===== src/rtl/keccak_pkg.sv =====
// Shared Keccak slice-serial definitions: geometry, FSM/shifter encodings and
// the rho lane schedule used by both the forward and inverse rotate datapaths.
package keccak_pkg;

    localparam int SLICES   = 64;
    localparam int LANES    = 25;
    localparam int ROUNDS_T = 24;

    typedef enum logic [2:0] {
        ST_IDLE,
        ST_LOAD,
        ST_RD,
        ST_ROT,
        ST_WR,
        ST_OUT
    } state_t;

    typedef enum logic [1:0] {
        SH_HOLD,
        SH_SHIFT_IN,
        SH_ROT_RIGHT
    } shift_op_t;

    // Lane x+5y visited at step t, walking (x,y)->(y,(2x+3y) mod 5) from (1,0).
    localparam logic [4:0] LANE_TABLE [ROUNDS_T] = '{
        5'd1,  5'd10, 5'd7,  5'd11, 5'd17, 5'd18, 5'd3,  5'd5,
        5'd16, 5'd8,  5'd21, 5'd24, 5'd4,  5'd15, 5'd23, 5'd19,
        5'd13, 5'd12, 5'd2,  5'd20, 5'd14, 5'd22, 5'd9,  5'd6
    };

    // Rho offset of the lane at step t, already reduced mod 64; never zero.
    localparam logic [5:0] RHO_TABLE [ROUNDS_T] = '{
        6'd1,  6'd3,  6'd6,  6'd10, 6'd15, 6'd21, 6'd28, 6'd36,
        6'd45, 6'd55, 6'd2,  6'd14, 6'd27, 6'd41, 6'd56, 6'd8,
        6'd25, 6'd43, 6'd62, 6'd18, 6'd39, 6'd61, 6'd20, 6'd44
    };

endpackage


===== src/rtl/inverse_rotate_datapath_if.sv =====
// Slice-serial request/stream bundle between a producer and the inverse rotate block.
interface inverse_rotate_datapath_if;
    import keccak_pkg::*;

    logic             start;
    logic [LANES-1:0] inp;
    logic             ready;
    logic             outValid;
    logic [LANES-1:0] out;
    logic             done;

    modport master (
        output start, inp,
        input  ready, outValid, out, done
    );

    modport slave (
        input  start, inp,
        output ready, outValid, out, done
    );
endinterface


===== src/rtl/lane_shifter.sv =====
// 64-bit lane register: hold, serial shift-in from the top, or circular right rotate.
module lane_shifter
    import keccak_pkg::*;
(
    input  logic              clk,
    input  logic              rst,
    input  logic              clear,
    input  shift_op_t         op,
    input  logic              ser_in,
    output logic [SLICES-1:0] q
);

    always_ff @(posedge clk or negedge rst) begin
        if (!rst) begin
            q <= '0;
        end else if (clear) begin
            q <= '0;
        end else begin
            case (op)
                SH_SHIFT_IN:  q <= {ser_in, q[SLICES-1:1]};
                SH_ROT_RIGHT: q <= {q[0], q[SLICES-1:1]};
                default:      q <= q;
            endcase
        end
    end

endmodule


===== src/rtl/inverse_rotate_datapath.sv =====
// Inverse rho: buffers a slice-serial state, rotates each non-zero lane right by
// its rho offset one lane at a time, then streams the corrected slices out.
module inverse_rotate_datapath
    import keccak_pkg::*;
(
    input  logic                        clk,
    input  logic                        rst,
    inverse_rotate_datapath_if.slave    bus
);

    state_t           state;
    logic [5:0]       z;
    logic [5:0]       k;
    logic [4:0]       t;
    logic             ready_q;
    logic             out_valid_q;
    logic             done_q;

    logic [LANES-1:0] mem [SLICES];
    logic [LANES-1:0] rd_word;
    logic [LANES-1:0] wr_word;
    logic             mem_we;
    logic [4:0]       lane;
    logic [5:0]       rho;
    logic [SLICES-1:0] sr;
    shift_op_t        sh_op;
    logic             sh_clear;

    assign lane    = LANE_TABLE[t];
    assign rho     = RHO_TABLE[t];
    assign rd_word = mem[z];

    // Write-back only replaces the active lane's bit; the rest of the slice is preserved.
    always_comb begin
        wr_word  = rd_word;
        mem_we   = 1'b0;
        sh_op    = SH_HOLD;
        sh_clear = (state == ST_IDLE) && bus.start;
        case (state)
            ST_LOAD: begin
                mem_we  = 1'b1;
                wr_word = bus.inp;
            end
            ST_RD: begin
                sh_op = SH_SHIFT_IN;
            end
            ST_ROT: begin
                sh_op = SH_ROT_RIGHT;
            end
            ST_WR: begin
                mem_we        = 1'b1;
                wr_word[lane] = sr[0];
                sh_op         = SH_ROT_RIGHT;
            end
            default: begin
            end
        endcase
    end

    always_ff @(posedge clk) begin
        if (mem_we) begin
            mem[z] <= wr_word;
        end
    end

    lane_shifter u_lane_shifter (
        .clk    (clk),
        .rst    (rst),
        .clear  (sh_clear),
        .op     (sh_op),
        .ser_in (rd_word[lane]),
        .q      (sr)
    );

    always_ff @(posedge clk or negedge rst) begin
        if (!rst) begin
            state       <= ST_IDLE;
            z           <= '0;
            k           <= '0;
            t           <= '0;
            ready_q     <= 1'b1;
            out_valid_q <= 1'b0;
            done_q      <= 1'b0;
        end else begin
            case (state)
                ST_IDLE: begin
                    if (bus.start) begin
                        state   <= ST_LOAD;
                        z       <= '0;
                        ready_q <= 1'b0;
                    end
                end
                ST_LOAD: begin
                    z <= z + 6'd1;
                    if (z == 6'd63) begin
                        state <= ST_RD;
                        t     <= '0;
                    end
                end
                ST_RD: begin
                    z <= z + 6'd1;
                    if (z == 6'd63) begin
                        state <= ST_ROT;
                        k     <= '0;
                    end
                end
                ST_ROT: begin
                    k <= k + 6'd1;
                    if (k == rho - 6'd1) begin
                        state <= ST_WR;
                        z     <= '0;
                    end
                end
                ST_WR: begin
                    z <= z + 6'd1;
                    if (z == 6'd63) begin
                        if (t == 5'(ROUNDS_T - 1)) begin
                            state       <= ST_OUT;
                            out_valid_q <= 1'b1;
                        end else begin
                            t     <= t + 5'd1;
                            state <= ST_RD;
                        end
                    end
                end
                ST_OUT: begin
                    z      <= z + 6'd1;
                    done_q <= (z == 6'd62);
                    if (z == 6'd63) begin
                        state       <= ST_IDLE;
                        out_valid_q <= 1'b0;
                        ready_q     <= 1'b1;
                    end
                end
                default: begin
                    state <= ST_IDLE;
                end
            endcase
        end
    end

    assign bus.ready    = ready_q;
    assign bus.outValid = out_valid_q;
    assign bus.out      = rd_word;
    assign bus.done     = done_q;

endmodule


===== src/flat_wrapper.sv =====
// flat-port wrapper written by rule: the top's interface ports become plain ports
module inverse_rotate_datapath_flat import keccak_pkg::*;
  (clk, rst, bus_start, bus_inp, bus_ready, bus_outValid, bus_out, bus_done);
  inverse_rotate_datapath_if bus_i ();
  input  logic clk;
  input  logic rst;
  input wire logic [$bits(bus_i.start)-1:0] bus_start;
  input wire logic [$bits(bus_i.inp)-1:0] bus_inp;
  output wire logic [$bits(bus_i.ready)-1:0] bus_ready;
  output wire logic [$bits(bus_i.outValid)-1:0] bus_outValid;
  output wire logic [$bits(bus_i.out)-1:0] bus_out;
  output wire logic [$bits(bus_i.done)-1:0] bus_done;
  assign bus_i.start = bus_start;
  assign bus_i.inp = bus_inp;
  assign bus_ready = bus_i.ready;
  assign bus_outValid = bus_i.outValid;
  assign bus_out = bus_i.out;
  assign bus_done = bus_i.done;
  inverse_rotate_datapath u_core (.clk(clk), .rst(rst), .bus(bus_i));
endmodule

===== config.mk =====
export PLATFORM = ihp-sg13g2
export DESIGN_NAME = inverse_rotate_datapath_flat
export DESIGN_NICKNAME = d
export VERILOG_FILES = /design/src/rtl/keccak_pkg.sv /design/src/rtl/inverse_rotate_datapath_if.sv /design/src/rtl/lane_shifter.sv /design/src/rtl/inverse_rotate_datapath.sv /design/src/flat_wrapper.sv
export SDC_FILE = /design/constraint.sdc
export NUM_CORES = 2
export LEC_CHECK = 0
export CORE_ASPECT_RATIO = 1.75
export CORE_MARGIN = 18
export CORE_UTILIZATION = 50
export CTS_BUF_LIST = sg13g2_buf_4 sg13g2_buf_8 sg13g2_buf_16
export CTS_CLUSTER_SIZE = 7
export DETAILED_ROUTE_END_ITERATION = 10
export DONT_BUFFER_PORTS = 1
export HOLD_SLACK_MARGIN = 0.02
export PLACE_DENSITY = 0.68
export SLEW_MARGIN = 20
export SYNTH_ARGS = -nofsm -noshare
export SYNTH_HDL_FRONTEND = slang
export SYNTH_SLANG_ARGS = --single-unit

===== constraint.sdc =====
create_clock -name clk -period 2.65 [get_ports clk]
set_input_delay 0.265 -clock clk [delete_from_list [all_inputs] [get_ports clk]]
set_output_delay 0.265 -clock clk [all_outputs]
set_load 0.01 [all_outputs]

Word level (Yosys, flattened, before mapping)
Memories as Yosys holds them, arrays and structs flattened.
Cells that the tools add are included.

operators by class
  reductions and logical operators = 18
  equal/unequal tests = 19
  bitwise gates (word level) = 1
  add/subtract/negate cells = 4
  magnitude comparators = 3
  multiplexer cells = 40

operators with widths
  operator                                               count
  case mux 64 bit (2 select lines)                       1
  two-way mux 64 bit                                     1
  case mux 25 bit (2 select lines)                       1
  two-way mux 6 bit                                      5
  bitwise mux 25 bit                                     1
  two-way mux 5 bit                                      5
  two-way mux 3 bit                                      7
  case mux 3 bit (6 select lines)                        1
  case mux 6 bit (3 select lines)                        1
  adder 6 x 1 -> 6 bit, second input constant            2
  equality test 6 bit, second input constant             2
  inequality test 2 x 1 -> 1 bit, second input constant  6
  case mux 6 bit (2 select lines)                        1
  two-way mux 1 bit                                      10
  case mux 5 bit (2 select lines)                        1
  AND reduction 4 bit                                    2
  nonzero test 2 bit                                     4
  equality test 3 x 2 -> 1 bit, second input constant    2
  equality test 3 bit, second input constant             2
  equality test 6 bit                                    1
  >= comparator 6 bit, second input constant             1
  < comparator 5 x 6 -> 1 bit, second input constant     1
  inverter 5 -> 6 bit                                    1
  AND reduction 3 bit                                    2
  19 further kinds                                       24

word-level totals
  memories kept = 3
  word-level logic and storage cells = 96
  RAM bits = 1600
  register bits = 87
  bits in read-only memories = 352

memories
  name              words  width  read ports  clocked after Yosys merged registers in  write ports  RTL line                       source
  u_core.mem        64     25     1           0                                        1            inverse_rotate_datapath.sv:19  logic [LANES-1:0] mem [SLICES];
  (name not given)  32     6      1           0                                        0            inverse_rotate_datapath.sv:30  assign rho = RHO_TABLE[t];
  (name not given)  32     5      1           0                                        0            inverse_rotate_datapath.sv:29  assign lane = LANE_TABLE[t];

Longest topological paths before layout
  depth after elaboration = 10
  gate-level depth with buffers = 16
  gate-level depth less buffers = 10

Cells and area by module
Synthesis repeated with hierarchy kept, for this count alone.

unflattened totals
  cell total of the unflattened synthesis = 7849
  area, all modules = 148780.8 µm²

modules (own cells, without submodules)
  module                   area an instance (µm²)  sequential area each (µm²)  instances  cells each
  inverse_rotate_datapath  143704.2                79508.8                     1          7568
  lane_shifter             5076.7                  3135.3                      1          281

Least setup slack after synthesis
No wires, ideal clock.

  path kind = register -> register
  start point = reg u_core.z[0]
  end point = mem u_core.mem[62][4]
  arrival = 1.747 ns
  buffers on the path = 7
  period minus slack after synthesis = 1.872 ns
  setup slack = 0.778 ns
  cell stages (with the launch flop) = 15
  library setup time = 0.125 ns
  cells stage by stage = dfrbpq_1 buf_16 buf_16 buf_16 buf_16 mux2_1 a221oi_1 o21ai_1 a221oi_1 nand4_1 buf_4 a221oi_1 buf_8 buf_16 a21oi_2

on the way
  cells in the longest elaborated chain, start to end = 3

RTL lines
  what                                RTL line                        source
  start: declaration                  inverse_rotate_datapath.sv:12   logic [5:0] z;
  start signal: assignment            inverse_rotate_datapath.sv:94   z <= z + 6'd1;
  start signal: assignment            inverse_rotate_datapath.sv:101  z <= z + 6'd1;
  start signal: assignment            inverse_rotate_datapath.sv:115  z <= z + 6'd1;
  memory (64 x 25 bit) *              -
  net bus_out[4]                      flat_wrapper.sv:11              output wire logic [$bits(bus_i.out)-1:0] bus_out;
  bitwise mux 25 bit                  inverse_rotate_datapath.sv:52   wr_word[lane] = sr[0];
  case mux 25 bit (2 select lines) *  inverse_rotate_datapath.sv:39   case (state)
  end: declaration                    inverse_rotate_datapath.sv:19

The timed path passes the listed nets; every way through them passes the cells marked *.

Worst setup path after layout
  start point = reg u_core.z[2]
  end point = out bus_out[17]

on the way
  cells in the longest elaborated chain, start to end = 1

RTL lines
  what                  RTL line
  memory (64 x 25 bit)  -
  end: declaration      flat_wrapper.sv:11

No other way between the ends.

==> results.md <==
* Status: finished with violations
* Violated checks: setup timing
* Drt pass-1 iters at 5
* Fin Hold WS at 192.0 ps
* Tightest Pin Transition at approximately 630 ps
* Initial Util at 50.13%
* Final hold viol count at 0
* Crit-path leading delay family: buffers and inverters
* Die footprint at about 340000 µm²
* Leak at around 8600 nW
* Initial antenna violation count at 2
* Area post-placement at around 170000 µm²
* Final min period at approximately 2900 ps
* Metal4 WL at 48950 µm
* Sequential share of the synthesized area at between 50 and 60%
* CTS tree: built
* Predominant post-synthesis flop cell: dfrbpq_1
* Share of cells above drive strength 1 at around 17%
* Final instance area at between 150000 and 200000 µm²
* Post-layout net count at approximately 11000
* Io pins at between 50 and 60
* Yosys cell types at 42
* Arrival time at the worst endpoint at roughly 2700 ps
* Maximum VDD drop at just over 8 mV
* Final WS setup at -283.4 ps
* Mapped Cells at ~7900
* Die Y at 762.7 µm
* Worst flop-to-flop path startpoint: u_core.z[2]
* Clk buf depth at 4
* CTS buffer count at approximately 310
* DR WL Metal3 at 153100 µm
* Syn_area_per_cell at 19.12 µm²
* CTS root buffer: buf_16
* Flop and latch count out of synthesis at between 1500 and 2000
* H-tree lvl count at 6
* Synth warnings at 1
* Total Neg Setup Slack at -101690 ps
* Commonest non-fill, non-tap cells in the layout: 1707 x nor2_1, 1684 x dfrbpq_1, 1600 x tiehi
* Filler cells at roughly 14000
* Synth top area cells: dfrbpq_1 55%, a21oi_1 8.3%, nor2_1 8.2%
* Antenna cells at 0
* Tapcells at 0
* CP Capture Type: output port
* Worst Reg-to-Reg Cells at 20
* Yosys top cell by area: dfrbpq_1
* CP startpoint: u_core.z[2]
* Synthesized area at between 150000 and 200000 µm²
* DRT iter0 DRCs at 6666
* CP most frequent cell: buf_8
* Port Buf Inserts at 0
* Commonest non-fill, non-tap cell in the layout: nor2_1
* Clock Sinks at 1687
* Worst hold path depth at 3
* First-pass GRT wire length at around 570000 µm
* Min-delay src: bus_inp[18]
* CTS clk-pin slew, worst paths at 20 ps
* Startpoint types: register
* Die Wd at between 400 and 500 µm
* Grt ovf at 0
* Peak fanout along the critical path at 8
* Routed Antenna Nets at 0
* Avg WL per Cell at about 38 µm
* Power Density at 305.3 nW/µm²
* Metal2 wire length at 206100 µm
* Via density at about 6.6
* Final wirelength at 409700 µm
* Cell Chain, Critical Path: buf_8 > buf_2 > and2_2 > buf_8 > buf_16 > a22oi_1 > a21oi_1 > o21ai_1 > buf_2 > nand4_1 > buf_4 > or4_1 > buf_8 > buf_16
* Pins over their fanout limit at 0
* Clock Skews at roughly 18 ps
* Max-Slew Margin vs Limit at 74.95%
* Endpoints failing setup at approximately 1200
* Vias in the first global route at 67100
* Worst hold path type: input port to register
* Worst skew pair latency at 430 ps
* Cell count along the critical path at 14
* Slowest cell on crit path: nand4_1
* Tcrit/Tclk final at 110.7%
* Gr usage total at between 10% and 20%
* Proportion of netlist area held by the largest area contributor at a little over half
* Max-slew violation count at 0
* Required time of the critical path at approximately 2400 ps
* Post-DP HPWL at 313800 µm
* Final estimated routing congestion in global placement at between 0.5 and 0.6
* CP Class: register to output port
* CP max stage delay at roughly 480 ps
* Core Region at around 300000 µm²
* Post-Route Utilization at a little over three fifths
* DRC Markers at 0
* Largest net degree at the start of global routing at ~90
* Number of max-cap violations at 0
* RSZ-0062 raised after global routing: yes
* Vias at just over 70000
* F_max at between 300 and 400 MHz
* Cell Rows at roughly 190
* Area Overhead vs Synth at 25.97%
* CP Buf/Inv Count at 8
[routing by layer]
metal	global-route usage [%]	vias up	share of wire, %
Metal3	19.90	4059	37
Metal5	0.1271	-	0.38
Metal4	3.097	107	12
Metal2	38.33	34210	50
Metal1	-	32990	-
[final timing paths]
check	to	slack, ps
setup / recovery	bus_out[17]	-280
hold / removal	u_core.mem[63][18]	190
setup reg to reg	u_core.mem[0][17]	-280
hold reg to reg	u_core.mem[63][2]	280
max in group asynchronous	u_core.u_lane_shifter.q[62]	1430
min in group asynchronous	u_core.t[4]	590
[worst min-delay path: cells and delay by family]
kind,cells,cell delay [ps]
buffers and inverters,1,110
AO/OA/AOI/OAI,2,170
[kinds of logic after synthesis]
family,Yosys count,synth area share [%]
mux,369,6.131
flops,1687,54.78
simple gates,2214,11.26
compound gates,2535,17.40
other cells,1,0.004810
buf+inv,1080,10.36
xor+xnor,7,0.06734
[flip-flops by register name (all words and copies together), names as in the netlist]
| signal | count |
|---|---|
| u_core.state | 3 |
| u_core.t | 5 |
| u_core.mem | 1600 |
| u_core.bus.done | 1 |
| u_core.u_lane_shifter.q | 64 |
| u_core.k | 6 |
| u_core.bus.outValid | 1 |
| u_core.bus.ready | 1 |
| u_core.z | 6 |
[layout make-up]
type | count | area, µm² | share of cell area, %
sequential | 1687 | 82650 | 43.48
multi-input combinational | 5125 | 53810 | 28.31
clock buffer | 329 | 14920 | 7.851
inverter | 171 | 954.4 | 0.5021
timing repair buffer | 1828 | 26130 | 13.75
tie | 1600 | 11610 | 6.109
[Yosys cell counts (165+ instances only)]
cell type and count:
mux2_1 241, a21oi_2 277, a22oi_1 368, buf_8 220, inv_1 165, a21oi_1 1388
dfrbpq_1 1687, buf_2 239, buf_1 256, o21ai_1 288, nor2_1 1714, a221oi_1 178
[report_power, final]
part	internal [W]	switching (W)
logic	0.00000540	0.000305
registers	0.0311	0
clock network	0.0180	0.00860
[what timing repair did]
action                                  in CTS  in global routing
endpoints found under the setup margin    1390               1577
setup buffers                               55                 62
hold endpoints to repair                    89                  0
hold buffers                                 2                  0
resized for setup                          335                328
pin swaps                                   98                 71
[stage by stage]
step	total power [W]	setup slack (ps)	std cells
floorplan	0.03151	778.4	9492
global placement	0.03151	-634.9	10290
detailed placement	0.03151	-603.9	10290
CTS	0.05778	-398.0	10670
global route	0.05883	-457.8	10740
finish	0.05803	-283.4	10740
No activity file was read; power rests on OpenSTA's default activity.
